### config.mk
export PLATFORM = ihp-sg13g2
export DESIGN_NAME = code_lock_fsm
export DESIGN_NICKNAME = d
export VERILOG_FILES = /design/src/rtl/code_lock_pkg.sv /design/src/rtl/code_lock_fsm_timer.sv /design/src/rtl/code_lock_fsm.sv
export SDC_FILE = /design/constraint.sdc
export NUM_CORES = 1
export LEC_CHECK = 0
export ABC_AREA = 1
export BUFFER_PORTS_ARGS = -buffer_cell sg13g2_buf_2
export CAP_MARGIN = 10
export CORE_MARGIN = 20
export CORE_UTILIZATION = 31
export DETAILED_ROUTE_END_ITERATION = 12
export GPL_ROUTABILITY_DRIVEN = 0
export PLACE_DENSITY = 0.56
export SLEW_MARGIN = 20
export SYNTH_ARGS = -nofsm -noshare
export SYNTH_HDL_FRONTEND = slang
export SYNTH_SLANG_ARGS = --single-unit
### constraint.sdc
create_clock -name Clk -period 1.5 [get_ports Clk]
set_input_delay 0.3 -clock Clk [delete_from_list [all_inputs] [get_ports Clk]]
set_output_delay 0.3 -clock Clk [all_outputs]
set_load 0.02 [all_outputs]
### src/rtl/code_lock_pkg.sv
// ---------------------------------------------------------------------------
// code_lock_pkg
// Shared definitions for the serial code-lock controller: the controller
// state encoding and small helpers for sizing counters.
// ---------------------------------------------------------------------------
package code_lock_pkg;

  typedef enum logic [1:0] {
    ENTRY   = 2'b00,
    OPEN    = 2'b01,
    FAIL    = 2'b10,
    LOCKOUT = 2'b11
  } lock_state_t;

  // Bits needed to hold any value 0..max_val (at least one bit).
  function automatic int cnt_width(input int max_val);
    return (max_val < 1) ? 1 : $clog2(max_val + 1);
  endfunction

  // The one shared timer must cover the longer of the two timed windows.
  function automatic int timer_width(input int open_cycles, input int lockout_cycles);
    return cnt_width((open_cycles > lockout_cycles) ? open_cycles : lockout_cycles);
  endfunction

endpackage

### src/rtl/code_lock_fsm_timer.sv
// ---------------------------------------------------------------------------
// lock_timer
// Load/decrement down-counter shared by the OPEN window and the lockout.
// The controller loads N-1 on entering a timed state, so the state lasts
// exactly N cycles ending on the cycle the count is zero.
// Ports:
//   Clk, Rst   clock, synchronous active-high reset (count -> 0)
//   load       load load_val this edge (has priority over counting)
//   en         count down while nonzero
//   load_val   value to load
//   done       count is zero
// ---------------------------------------------------------------------------
module lock_timer #(
  parameter int W = 4
) (
  input  logic         Clk,
  input  logic         Rst,
  input  logic         load,
  input  logic         en,
  input  logic [W-1:0] load_val,
  output logic         done
);

  logic [W-1:0] count;

  // Down-counter that parks at zero until it is reloaded.
  always_ff @(posedge Clk) begin
    if (Rst) begin
      count <= '0;
    end else if (load) begin
      count <= load_val;
    end else if (en && (count != '0)) begin
      count <= count - W'(1);
    end
  end

  assign done = (count == '0);

endmodule

### src/rtl/code_lock_fsm.sv
// ---------------------------------------------------------------------------
// code_lock_fsm
// Serial code-lock controller. One key bit arrives per Key_valid strobe and
// is compared against the stored code, MSB first. A full correct entry opens
// the lock for OPEN_CYCLES; a wrong entry costs a try, and running out of
// tries triggers a LOCKOUT_CYCLES lockout.
//
// Optional feature macro: CODE_LOCK_PROG_EN
//   defined   -> Prog_load / New_code ports; code reprogrammable while open
//   undefined -> code is the constant CODE
//
// Ports:
//   Clk, Rst     clock, synchronous active-high reset
//   Key_valid    key press present this cycle
//   B            key value, sampled when Key_valid=1
//   Relock       abort partial entry / close the lock early
//   Prog_load    (CODE_LOCK_PROG_EN) load New_code while open
//   New_code     (CODE_LOCK_PROG_EN) replacement code
//   Out          lock open
//   Err          wrong entry or lockout
//   Locked_out   lockout active
//   Tries_left   remaining attempts
// ---------------------------------------------------------------------------
module code_lock_fsm
  import code_lock_pkg::*;
#(
  parameter int                CODE_LEN       = 4,
  parameter logic [CODE_LEN-1:0] CODE         = 4'b1010,
  parameter int                MAX_TRIES      = 3,
  parameter int                OPEN_CYCLES    = 8,
  parameter int                LOCKOUT_CYCLES = 16
) (
  input  logic                               Clk,
  input  logic                               Rst,
  input  logic                               Key_valid,
  input  logic                               B,
  input  logic                               Relock,
`ifdef CODE_LOCK_PROG_EN
  input  logic                               Prog_load,
  input  logic [CODE_LEN-1:0]                New_code,
`endif
  output logic                               Out,
  output logic                               Err,
  output logic                               Locked_out,
  output logic [$clog2(MAX_TRIES+1)-1:0]     Tries_left
);

  localparam int KW  = cnt_width(CODE_LEN);
  localparam int TW  = $clog2(MAX_TRIES + 1);
  localparam int TMW = timer_width(OPEN_CYCLES, LOCKOUT_CYCLES);

  lock_state_t       state;
  logic [KW-1:0]     key_cnt;
  logic              miss;
  logic [CODE_LEN-1:0] code_w;
  logic              exp_bit;
  logic              key_take;
  logic              last_key;
  logic              entry_ok;
  logic              entry_bad;
  logic              lock_enter;
  logic              tmr_load;
  logic [TMW-1:0]    tmr_val;
  logic              tmr_en;
  logic              tmr_done;

`ifdef CODE_LOCK_PROG_EN
  logic [CODE_LEN-1:0] code_q;

  // Programmable code: only reloadable while the lock is open, so a
  // stranger cannot change it without first knowing the current code.
  always_ff @(posedge Clk) begin
    if (Rst) begin
      code_q <= CODE;
    end else if ((state == OPEN) && Prog_load) begin
      code_q <= New_code;
    end
  end

  assign code_w = code_q;
`else
  assign code_w = CODE;
`endif

  // Select the code bit for the current key position; the first key
  // is compared with the MSB.
  always_comb begin
    exp_bit = 1'b0;
    for (int i = 0; i < CODE_LEN; i++) begin
      if (int'(key_cnt) == (CODE_LEN - 1 - i)) begin
        exp_bit = code_w[i];
      end
    end
  end

  // Relock beats a simultaneous key, so the key is only taken without it.
  assign key_take   = (state == ENTRY) && Key_valid && !Relock;
  assign last_key   = (key_cnt == KW'(CODE_LEN - 1));
  assign entry_ok   = key_take && last_key && !miss && (B == exp_bit);
  assign entry_bad  = key_take && last_key && (miss || (B != exp_bit));
  assign lock_enter = (state == FAIL) && (Tries_left == '0);

  // The timer is loaded on the same edge that enters OPEN or LOCKOUT.
  assign tmr_load = entry_ok || lock_enter;
  assign tmr_val  = entry_ok ? TMW'(OPEN_CYCLES - 1) : TMW'(LOCKOUT_CYCLES - 1);
  assign tmr_en   = (state == OPEN) || (state == LOCKOUT);

  lock_timer #(.W(TMW)) u_timer (
    .Clk      (Clk),
    .Rst      (Rst),
    .load     (tmr_load),
    .en       (tmr_en),
    .load_val (tmr_val),
    .done     (tmr_done)
  );

  // Controller state, entry tracking and registered Moore outputs. The
  // outputs are written alongside every state change so they always
  // reflect the state held in the register.
  always_ff @(posedge Clk) begin
    if (Rst) begin
      state      <= ENTRY;
      key_cnt    <= '0;
      miss       <= 1'b0;
      Out        <= 1'b0;
      Err        <= 1'b0;
      Locked_out <= 1'b0;
      Tries_left <= TW'(MAX_TRIES);
    end else begin
      case (state)
        ENTRY: begin
          if (Relock) begin
            key_cnt <= '0;
            miss    <= 1'b0;
          end else if (Key_valid) begin
            if (last_key) begin
              key_cnt <= '0;
              miss    <= 1'b0;
              if (entry_ok) begin
                state      <= OPEN;
                Out        <= 1'b1;
                Tries_left <= TW'(MAX_TRIES);
              end else begin
                state <= FAIL;
                Err   <= 1'b1;
                if (Tries_left != '0) begin
                  Tries_left <= Tries_left - TW'(1);
                end
              end
            end else begin
              // Mismatches are remembered but not reported until the
              // entry is complete, so the wrong position is not leaked.
              key_cnt <= key_cnt + KW'(1);
              miss    <= miss | (B != exp_bit);
            end
          end
        end

        OPEN: begin
          if (Relock || tmr_done) begin
            state <= ENTRY;
            Out   <= 1'b0;
          end
        end

        FAIL: begin
          if (lock_enter) begin
            state      <= LOCKOUT;
            Locked_out <= 1'b1;
          end else begin
            state <= ENTRY;
            Err   <= 1'b0;
          end
        end

        LOCKOUT: begin
          if (tmr_done) begin
            state      <= ENTRY;
            Err        <= 1'b0;
            Locked_out <= 1'b0;
            Tries_left <= TW'(MAX_TRIES);
          end
        end

        default: begin
          state <= ENTRY;
        end
      endcase
    end
  end

endmodule

* Word level (Yosys, flattened, before mapping) *
Cells that the tools add are included.

operators by class
  add/subtract/negate cells = 3
  equality and inequality tests = 18
  muxes and demuxes = 42
  bitwise operators = 1
  reduce and logical (&&, ||, !) cells = 30

operators with widths
  operator                                                            number
  2-bit two-way mux                                                   13
  1-bit two-way mux                                                   18
  2-bit inequality test, second input constant                        8
  6-bit AND reduction                                                 2
  2-bit nonzero test                                                  6
  5-bit two-way mux                                                   2
  3-bit two-way mux                                                   3
  2-bit one-hot mux with 4 select lines                               1
  1-bit logical AND                                                   7
  7-bit AND reduction                                                 1
  3-bit by 2-bit == test with 1-bit output, second input constant     2
  5-bit zero test                                                     1
  5-bit AND reduction                                                 1
  5-bit nonzero test                                                  1
  5-bit by 1-bit subtractor with 5-bit output, second input constant  1
  2-bit == test, second input constant                                2
  2-bit zero test                                                     2
  4-bit two-way mux                                                   1
  1-bit one-hot mux with 2 select lines                               2
  2-bit one-hot mux with 2 select lines                               1
  3-bit by 1-bit adder with 3-bit output, second input constant       1
  3-bit == test, second input constant                                1
  3-bit zero test                                                     1
  1-bit logical OR                                                    3
  12 further kinds                                                    13

storage, ports and cells
  flip-flop bits (word level) = 16
  input port bits = 5
  output and inout bits = 5
  logic and storage cells = 102

* Longest topological paths before layout *
Gate-level depths: netlist (run 1).

  depth after elaboration = 11
  depth in mapped cells = 9
  mapped depth without buffers = 9

* Hierarchy *
A second synthesis (run 1) with hierarchy kept.

second synthesis, totals
  cells, all modules = 150
  area total of the unflattened synthesis = 1948.7 um^2

modules (own cells, without submodules)
  module         instances  cells each  area each (um^2)
  code_lock_fsm  1          99          1315.4
  lock_timer     1          51          633.2

* Worst setup path before layout (run 1) *
No wires, ideal clock.

  kind = input-to-reg
  start = in Key_valid
  end = reg state[1]
  setup time = 0.120 ns
  arrival = 0.904 ns
  path slack = 0.476 ns
  stages on the path = 9
  buffers on the path = 0
  cells stage by stage = inv_1 nor2_1 inv_1 nor3_2 nand2_2 nand2_1 nand2_1 nor2_1 nor3_1

on the way
  word-level cells in the longest chain between the ends = 10
  elaborated cells between the ends (all ways) = 12
  those cells by class = eq/ne (1); mux (5); reduce/logical (6)

RTL lines
  element                                line                  RTL
  from (decl)                            code_lock_fsm.sv:35   input logic Key_valid,
  1-bit logical AND (2 in a row)         code_lock_fsm.sv:97   assign key_take = (state == ENTRY) && Key_valid && !Relock;
  1-bit logical AND                      -
  1-bit logical AND (2 in a row)         code_lock_fsm.sv:99   assign entry_ok = key_take && last_key && !miss && (B == exp_bit);
  2-bit two-way mux                      code_lock_fsm.sv:139  if (entry_ok) begin
  2-bit two-way mux                      code_lock_fsm.sv:136  if (last_key) begin
  2-bit two-way mux                      code_lock_fsm.sv:135  end else if (Key_valid) begin
  2-bit two-way mux                      code_lock_fsm.sv:132  if (Relock) begin
  2-bit one-hot mux with 4 select lines  code_lock_fsm.sv:130  case (state)
  to (signal assigned)                   code_lock_fsm.sv:122  state <= ENTRY;
  to (signal assigned)                   code_lock_fsm.sv:140  state <= OPEN;
  to (signal assigned)                   code_lock_fsm.sv:144  state <= FAIL;
  to (decl)                              code_lock_fsm.sv:52   lock_state_t state;

Several ways; a longest one is shown, not always the timed one. The select of a mux whose other input is x is not followed.
A chain may end at the register's enable or synchronous reset.

* Final worst setup path (run 1) *
  start = reg state[0]
  end = reg state[1]

on the way
  word-level cells in the longest chain between the ends = 11
  elaborated cells between the ends (all ways) = 22
  those cells by class = eq/ne (8); mux (6); reduce/logical (8)

RTL lines
  element                                line
  2-bit zero test                        code_lock_fsm.sv:97, code_lock_fsm.sv:130
  1-bit logical AND (2 in a row)         code_lock_fsm.sv:97
  1-bit logical AND                      -
  1-bit logical AND (2 in a row)         code_lock_fsm.sv:99
  2-bit two-way mux                      code_lock_fsm.sv:139
  2-bit two-way mux                      code_lock_fsm.sv:136
  2-bit two-way mux                      code_lock_fsm.sv:135
  2-bit two-way mux                      code_lock_fsm.sv:132
  2-bit one-hot mux with 4 select lines  code_lock_fsm.sv:130

Several ways; a longest one is shown, not always the timed one. The select of a mux whose other input is x is not followed.

==> qor.txt, run 1 <==
Outcome -> finished clean
Starting density of the core -> 33.99%
P&R area growth vs syn -> 15.06%
Clk_skew -> 0.0008038 ns
Max_slew headroom -> 86.99%
Area of the die -> 13000 um2
Worst-skew pair later-pin latency -> 0.18 ns
RSZ-0062 raised after global routing -> no
Hold WC Path Type -> input pin to flop
Final Net Count -> 167
Row count -> 18
Mapped Cells -> 131
# DRC -> 0
1st-iter DRT viols -> 53
Crit-path most repeated cell -> nand2_1
Post-Place Worst Slack -> 0.2882 ns
Pwr dens -> 568.9 nW/um2
Yosys cell types -> 17
Pins over their fanout limit -> 0
Worst path slowest cell -> dfrbpq_1
Wire length per cell -> 16.73 um
DIE WIDTH -> 114.0 um
Crit Path Max Fanout -> 7
Port buffer count -> 9
Worst setup margin -> 0.3829 ns
Reg clk slew, reported paths -> 0.04 ns
H-tree depth -> 2
Worst endpoint required time -> 1.57 ns
Tapcell Cnt -> 0
Clock Sinks -> 16
CP Capture Type -> flop
Pleak -> 196.0 nW
Max Clk Rate -> 0.8952 GHz
Vias per inst -> 5.300
Crit path largest cell delay -> 0.24 ns
Clk root buf -> buf_4
ANT cells -> 0
Hold Fails Final Rpt -> 0
Slew Viols, Final -> 0
Avg Cell Area, Syn -> 12.96 um2
Peak VDD IR -> 0.002806 V
Crit share post-route -> 74.47%
Initial DRT Pass Iterations -> 4
CTS max path bufs -> 2
Gr ovfl total -> 0
Setup TNS -> 0 ns
Worst Max-Slew Pin Slew -> 0.3262 ns
Crit path buf inv count -> 1
Maximum Capacitance Violations -> 0
I/O pin count -> 10
Critical Setup Path Class -> flop to flop
CP Cell Sequence -> nor2_2, inv_1, nor3_2, nand2_2, nand2_1, nand2_1, nor2_1, nor3_1
Largest net degree at the start of global routing -> 9
Post-route ant nets -> 0
First-pass GRT wire length -> 4802 um
Num CTS Buffers -> 5
Warnings, synthesis -> 1
Sequential share of the synthesized area -> 46.15%
Critical path arrival -> 1.18 ns
Startpoint Class -> flop
Hpwl dp -> 2156 um
Commonest cells after routing, fill and taps aside -> 22 x inv_1, 22 x nor2_1, 20 x nand2_1
Resized cells post-CTS -> 0
Post-CTS Setup Bufs -> 0
Total GRT Usage -> 3.398%
Number of global-route vias before repair -> 885
Final setup vio count -> 0
DRT Wirelength -> 2677 um
Cell area after synthesis -> 1698 um2
Post-layout minimum cycle time -> 1.117 ns
CORE AREA -> 4997 um2
CTS tree -> done
Flops & latches, synth -> 16
Die height -> 114.0 um
Vias -> 848
Initial antenna violation count -> 0
CTS Hold Buffers Added -> 0
CP delay by family, top -> simple AND/OR/NAND/NOR gates
Share of layout cells above drive strength 1 -> 13.13%
Final core utilization -> 39.11%
[cells in the mapped netlist, drive strengths merged]
cell type  instances  area share, %
dfrbpq            16             46
inv               22            7.1
or2                1           0.53
nand2             23             10
nor2              24             11
nand3              7            3.7
nand4              1           0.64
tiehi              1           0.43
nand2b             4            2.5
o21ai              5            2.7
buf                1           0.85
nor3              14            7.9
a21oi             12            6.4
[metal layers]
layer | up-vias | wire length (um) | track usage, %
Metal3 | 13 | 1317 | 5.707
Metal5 | - | 0 | 0
Metal4 | 0 | 55 | 0
Metal2 | 365 | 1304 | 8.176
Metal1 | 470 | - | -
[state kept, by name (all words and copies together) (netlist names)]
register	count
Tries_left	2
u_timer.count	5
key_cnt	3
state	2
Locked_out	1
miss	1
Err	1
Out	1
[per-stage QoR]
stage	area [um2]	power (mW)	cells	hold WS, ns
2_1_floorplan	1807	0.8423	146	0.2584
3_3_place_gp	1882	0.8977	155	0.2776
3_5_place_dp	1882	0.9028	155	0.2794
4_1_cts	1954	1.122	160	0.2573
5_1_grt	1954	1.180	160	0.2534
6_report	1954	1.112	160	0.2619
[report_power, final]
group          internal (mW)  switching [mW]  total, mW
clock                  0.122          0.0940      0.216
combinational         0.0804           0.146      0.226
sequential             0.637          0.0319      0.669
[path summary, 6_finish.rpt]
kind                            startpoint         end  slack (ns)  depth (start not counted)
worst max-delay path              state[0]    state[1]        0.38                          8
worst min-delay path                   Rst  key_cnt[0]        0.26                          2
worst max register to register    state[0]    state[1]        0.38                          8
worst min register to register  key_cnt[2]  key_cnt[2]        0.29                          2
[layout make-up]
| type | count | area [um2] |
|---|---|---|
| multi-input combinational | 91 | 772.9 |
| sequential | 16 | 783.8 |
| clock buffer | 5 | 72.58 |
| tie | 16 | 116.1 |
| fill | 330 | 3043 |
| inverter | 22 | 119.8 |
| timing repair buffer | 10 | 88.91 |
[cells by family (layout without fill, tap and decap cells)]
group / Yosys count / count (layout) / share of synthesized area [%]
AND/OR/NAND/NOR: 74 / 74 / 36.43
buffers and inverters: 23 / 37 / 7.906
AO/OA/AOI/OAI: 17 / 17 / 9.081
flip-flops: 16 / 16 / 46.15
other: 1 / 16 / 0.4274
Power figures use the tool's default switching activity.
==> run 2, diff against run 1 <==
==> constraint.sdc (replaced) <==
create_clock -name Clk -period 1.1 [get_ports Clk]
set_input_delay 0.22 -clock Clk [delete_from_list [all_inputs] [get_ports Clk]]
set_output_delay 0.22 -clock Clk [all_outputs]
set_load 0.02 [all_outputs]
==> run 2 against run 1 <==
Against the previous run:
- sequential power is 35% higher
- first-iteration DRC count stayed put
- core utilization rose by 2.7 points
- critical endpoint is now Err
==> qor.txt, run 2 (synthesis results as in run 1) <==
Metal4 usage -> 0%
Hpwl dp -> 2219 um
Final setup vio count -> 0
Metal3 usage -> 6.275%
RSZ-0062 raised after global routing -> yes
ANT cells -> 0
Maximum Capacitance Violations -> 0
Worst Max-Slew Pin Slew -> 0.1786 ns
Num CTS Buffers -> 5
Reg clk slew, reported paths -> 0.04 ns
CP Cell Sequence -> inv_2, nand3_1, nor3_2, nand2_2, buf_1, nand2_2, nor3_2, nor2_1, nor2_1
DIE WIDTH -> 114.0 um
Largest reg by FF count -> u_timer.count
Critical Setup Path Class -> flop to flop
Largest register FFs -> 5
Row count -> 18
Clk_skew -> 0.005039 ns
Outcome -> finished clean
Die height -> 114.0 um
Number of global-route vias before repair -> 882
Hold Fails Final Rpt -> 0
Post-layout minimum cycle time -> 1.044 ns
# DRC -> 0
CTS max path bufs -> 2
Crit share post-route -> 94.89%
Port buffer count -> 9
Crit path largest cell delay -> 0.19 ns
Worst setup margin -> 0.05623 ns
DRT Wirelength -> 2875 um
Vias -> 888
Post-route ant nets -> 0
1st-iter DRT viols -> 53
Total GRT Usage -> 3.447%
Post-Place Worst Slack -> 0.01385 ns
Share of layout cells above drive strength 1 -> 15.43%
CORE AREA -> 4997 um2
CP delay by family, top -> simple AND/OR/NAND/NOR gates
Slew Viols, Final -> 0
GRT Max-Usage Layer -> Metal2
Crit path buf inv count -> 2
Max Clk Rate -> 0.9581 GHz
Initial antenna violation count -> 0
Wire length per cell -> 16.43 um
Pleak -> 185.1 nW
Design Power -> 1.560 mW
Clk root buf -> buf_4
Pins over their fanout limit -> 0
Initial DRT Pass Iterations -> 4
Hold WC Path Type -> input pin to flop
Pwr dens -> 747.6 nW/um2
Gr ovfl total -> 0
Vias per inst -> 5.074
Largest registers -> u_timer.count: 5 flops, key_cnt: 3 flops
Worst endpoint required time -> 1.17 ns
Crit Path Max Fanout -> 6
WHS -> 0.1822 ns
Metal2 Use GR -> 7.649%
Critical path arrival -> 1.11 ns
Clock Sinks -> 16
H-tree depth -> 2
Worst path slowest cell -> dfrbpq_2
Area of the die -> 13000 um2
CP Capture Type -> flop
Tapcell Cnt -> 0
Largest net degree at the start of global routing -> 9
I/O pin count -> 10
Finished Cell Area -> 2087 um2
Startpoint Class -> flop
Peak VDD IR -> 0.007598 V
Max_slew headroom -> 92.88%
Placed Area -> 1925 um2
CTS tree -> done
Commonest cells after routing, fill and taps aside -> 21 x inv_1, 21 x nor2_1, 20 x nand2_1
Starting density of the core -> 33.99%
P&R area growth vs syn -> 22.86%
First-pass GRT wire length -> 4752 um
Worst-skew pair later-pin latency -> 0.18 ns
Final Net Count -> 182
[run 2: changes by cell type in the layout (fill, tap and decap cells not counted), sizes merged]
cell | before | now
buf | 15 | 30
[run 2: power by group]
part           internal [mW]  switching (mW)
Clock                  0.166           0.129
Sequential             0.871          0.0328
Combinational          0.132           0.229
[run 2: path summary, 6_finish.rpt]
path	depth (start not counted)	slack, ns	to	start
max	9	0.06	Err	key_cnt[2]
min reg2reg	2	0.30	u_timer.count[4]	u_timer.count[4]
max reg2reg	9	0.06	Err	key_cnt[2]
min	2	0.18	state[0]	Rst
[run 2: final cells by class]
class / count / area [um2]
Multi-Input combinational cell: 91 / 791.1
Tie cell: 16 / 116.1
Fill cell: 333 / 2910
Inverter: 22 / 121.6
Clock buffer: 5 / 72.58
Timing Repair Buffer: 25 / 197.8
Sequential cell: 16 / 787.5
[run 2: layer usage]
metal	wire length, um	share of wire, %	vias to the layer above
Metal1	-	-	502
Metal2	1409	49	373
Metal3	1393	48	13
Metal4	71	2.5	0
Metal5	0	0	-
[run 2: repair_timing]
item,CTS,global route
setup buffers,0,9
setup endpoints to repair,0,8
hold buffers,0,0
gates resized for setup,0,6
[run 2: metrics by stage]
step,std cells,utilization [%],setup TNS (ns)
2_1_floorplan,146,-,0
3_3_place_gp,161,38.53,0
3_5_place_dp,161,38.53,0
4_1_cts,166,39.98,0
5_1_grt,175,41.76,-0.06618
6_report,175,41.76,0
[run 2: worst register-to-register path: stages (launching register included)]
cell      delay [ns]
dfrbpq_2        0.19
inv_2           0.03
nand3_1         0.13
nor3_2          0.16
nand2_2         0.13
buf_1           0.10
nand2_2         0.05
nor3_2          0.04
nor2_1          0.06
nor2_1          0.04
==> run 3, diff against run 2 <==
--- a/config.mk
+++ b/config.mk
@@ -8,11 +8,13 @@
 export ABC_AREA = 1
 export BUFFER_PORTS_ARGS = -buffer_cell sg13g2_buf_2
 export CAP_MARGIN = 10
+export CELL_PAD_IN_SITES_DETAIL_PLACEMENT = 1
+export CELL_PAD_IN_SITES_GLOBAL_PLACEMENT = 1
 export CORE_MARGIN = 20
 export CORE_UTILIZATION = 31
 export DETAILED_ROUTE_END_ITERATION = 12
 export GPL_ROUTABILITY_DRIVEN = 0
-export PLACE_DENSITY = 0.56
+export PLACE_DENSITY = 0.67
 export SLEW_MARGIN = 20
 export SYNTH_ARGS = -nofsm -noshare
 export SYNTH_HDL_FRONTEND = slang
==> constraint.sdc (replaced) <==
create_clock -name Clk -period 1.1 [get_ports Clk]
set_input_delay 0.11 -clock Clk [delete_from_list [all_inputs] [get_ports Clk]]
set_output_delay 0.11 -clock Clk [all_outputs]
set_load 0.02 [all_outputs]
==> run 3 against run 2 <==
Against the previous run:
- worst hold slack got worse by 0.10 ns
- global-route usage increased by 0.50 points
- flip-flop and latch count unchanged
- worst setup slack got worse by 0.015 ns
- clock power increased by 1%
- first-iteration DRC count decreased by 74%
- design area decreased by 1.5%
- largest power group unchanged
==> qor.txt, run 3 (synthesis results as in run 1) <==
Outcome -> finished clean
Peak VDD IR -> 0.009047 V
Clk root buf -> buf_4
Metal2 wire length -> 1652 um
CTS max path bufs -> 2
Multi-input gate area -> 782.0 um2
Worst endpoint required time -> 1.16 ns
FF/Latch Area -> 789.3 um2
CP Capture Type -> flop
Crit share post-route -> 96.28%
1st-iter DRT viols -> 14
Num CTS Buffers -> 5
H-tree depth -> 2
Pins over their fanout limit -> 0
Worst-skew pair later-pin latency -> 0.18 ns
Hold Path Stages -> 2
RSZ-0062 raised after global routing -> yes
Initial DRT Pass Iterations -> 4
I/O pin count -> 10
Design Power -> 1.576 mW
Internal reg-to-reg setup slack -> 0.04 ns
P&R area growth vs syn -> 21.05%
Post-layout minimum cycle time -> 1.059 ns
Vias per inst -> 5.207
Reg clk slew, reported paths -> 0.04 ns
Vias -> 880
Worst r2r src -> key_cnt[1]
Clock Sinks -> 16
Max Clk Rate -> 0.9442 GHz
Worst R2R Path Depth -> 7
Fillers -> 395
Crit Path Max Fanout -> 6
Wire length per cell -> 19.08 um
Largest register FFs -> 5
DR WL Metal3 -> 1531 um
CTS tree -> done
Hold WC Path Type -> input pin to flop
CTS Hold Buffers Added -> 0
DR top layer -> Metal4
Largest net degree at the start of global routing -> 9
Critical Setup Path Class -> flop to flop
Worst Max-Slew Pin Slew -> 0.1894 ns
Gr ovfl total -> 0
DRT Wirelength -> 3225 um
ANT cells -> 0
Startpoint Class -> flop
Maximum Capacitance Violations -> 0
FF-to-FF End -> u_timer.count[1]
Row count -> 18
Max_slew headroom -> 92.45%
Area of the die -> 13000 um2
Port buffer count -> 9
DIE WIDTH -> 114.0 um
Starting density of the core -> 33.99%
Share of layout cells above drive strength 1 -> 17.75%
Pleak -> 172.5 nW
Pwr dens -> 766.9 nW/um2
Post-route ant nets -> 0
Placed Area -> 1912 um2
Hold Fails Final Rpt -> 0
Number of global-route vias before repair -> 937
Total GRT Usage -> 3.942%
# DRC -> 0
Tapcell Cnt -> 0
Routed length on Metal4 -> 40 um
Hold path start -> Rst
Hold endpoint -> state[0]
Commonest cells after routing, fill and taps aside -> 21 x inv_1, 21 x nor2_1, 20 x nand2_1
Largest registers -> u_timer.count: 5 flops, key_cnt: 3 flops
Critical path arrival -> 1.12 ns
Slew Viols, Final -> 0
Final setup vio count -> 0
Largest reg by FF count -> u_timer.count
CORE AREA -> 4997 um2
First-pass GRT wire length -> 5464 um
Die height -> 114.0 um
Final core utilization -> 41.14%
Clk_skew -> 0.001117 ns
Hpwl dp -> 2577 um
Initial antenna violation count -> 0
Finished Cell Area -> 2056 um2
Final Net Count -> 176
[run 3: cell count changes in the layout (fill, tap and decap cells not counted), sizes merged]
cell	change
buf	-6
[run 3: stage by stage]
| step | setup TNS [ns] | hold WS, ns | std cells | worst slack (ns) |
|---|---|---|---|---|
| 6_report | 0 | 0.08130 | 169 | 0.04094 |
| 5_1_grt | -0.03304 | 0.07550 | 169 | -0.02104 |
| 4_1_cts | 0 | 0.07393 | 164 | 0.04162 |
| 3_5_place_dp | 0 | 0.2721 | 159 | 0.01828 |
| 3_3_place_gp | 0 | 0.2681 | 159 | 0.09303 |
| 2_1_floorplan | 0 | 0.2584 | 146 | 0.1651 |
[run 3: area by class of cell]
class	count	share of cell area (%)
Clock buffer	5	3.530
Sequential cell	16	38.39
Multi-Input combinational cell	91	38.04
Timing Repair Buffer	19	8.473
Inverter	22	5.913
Tie cell	16	5.649
[run 3: what timing repair did]
item,4_1_cts,5_1_grt
gates resized for setup,0,8
hold endpoints to repair,0,0
setup buffers,0,5
setup endpoints to repair,0,9
[run 3: how the worst max path moves through the flow]
| stage | from | to | slack, ns | cells after the start |
|---|---|---|---|---|
| after floorplan | state[0] | state[1] | 0.17 | 8 |
| after global placement | Key_valid | Out | 0.09 | 10 |
| after detailed placement | Key_valid | state[1] | 0.02 | 10 |
| after CTS | key_cnt[0] | state[1] | 0.04 | 7 |
| after global routing | key_cnt[2] | state[1] | -0.02 | 8 |
| final | key_cnt[1] | u_timer.count[1] | 0.04 | 7 |
[run 3: report_power, final]
part | internal (mW) | switching [mW]
combinational | 0.131 | 0.238
sequential | 0.873 | 0.0343
clock | 0.166 | 0.133
total | 1.17 | 0.406
[run 3: metal layers]
layer	up-vias	track usage [%]
Metal1	490	-
Metal2	384	9.081
Metal3	6	6.928
Metal4	0	0
Metal5	-	0
[run 3: worst max-delay path: stages, from the launching register on]
cell	delay (ns)
dfrbpq_1	0.20
nand3_1	0.16
nor3_2	0.16
nand2_2	0.15
buf_8	0.11
nand3_1	0.04
nand2_1	0.05
nor2_1	0.06
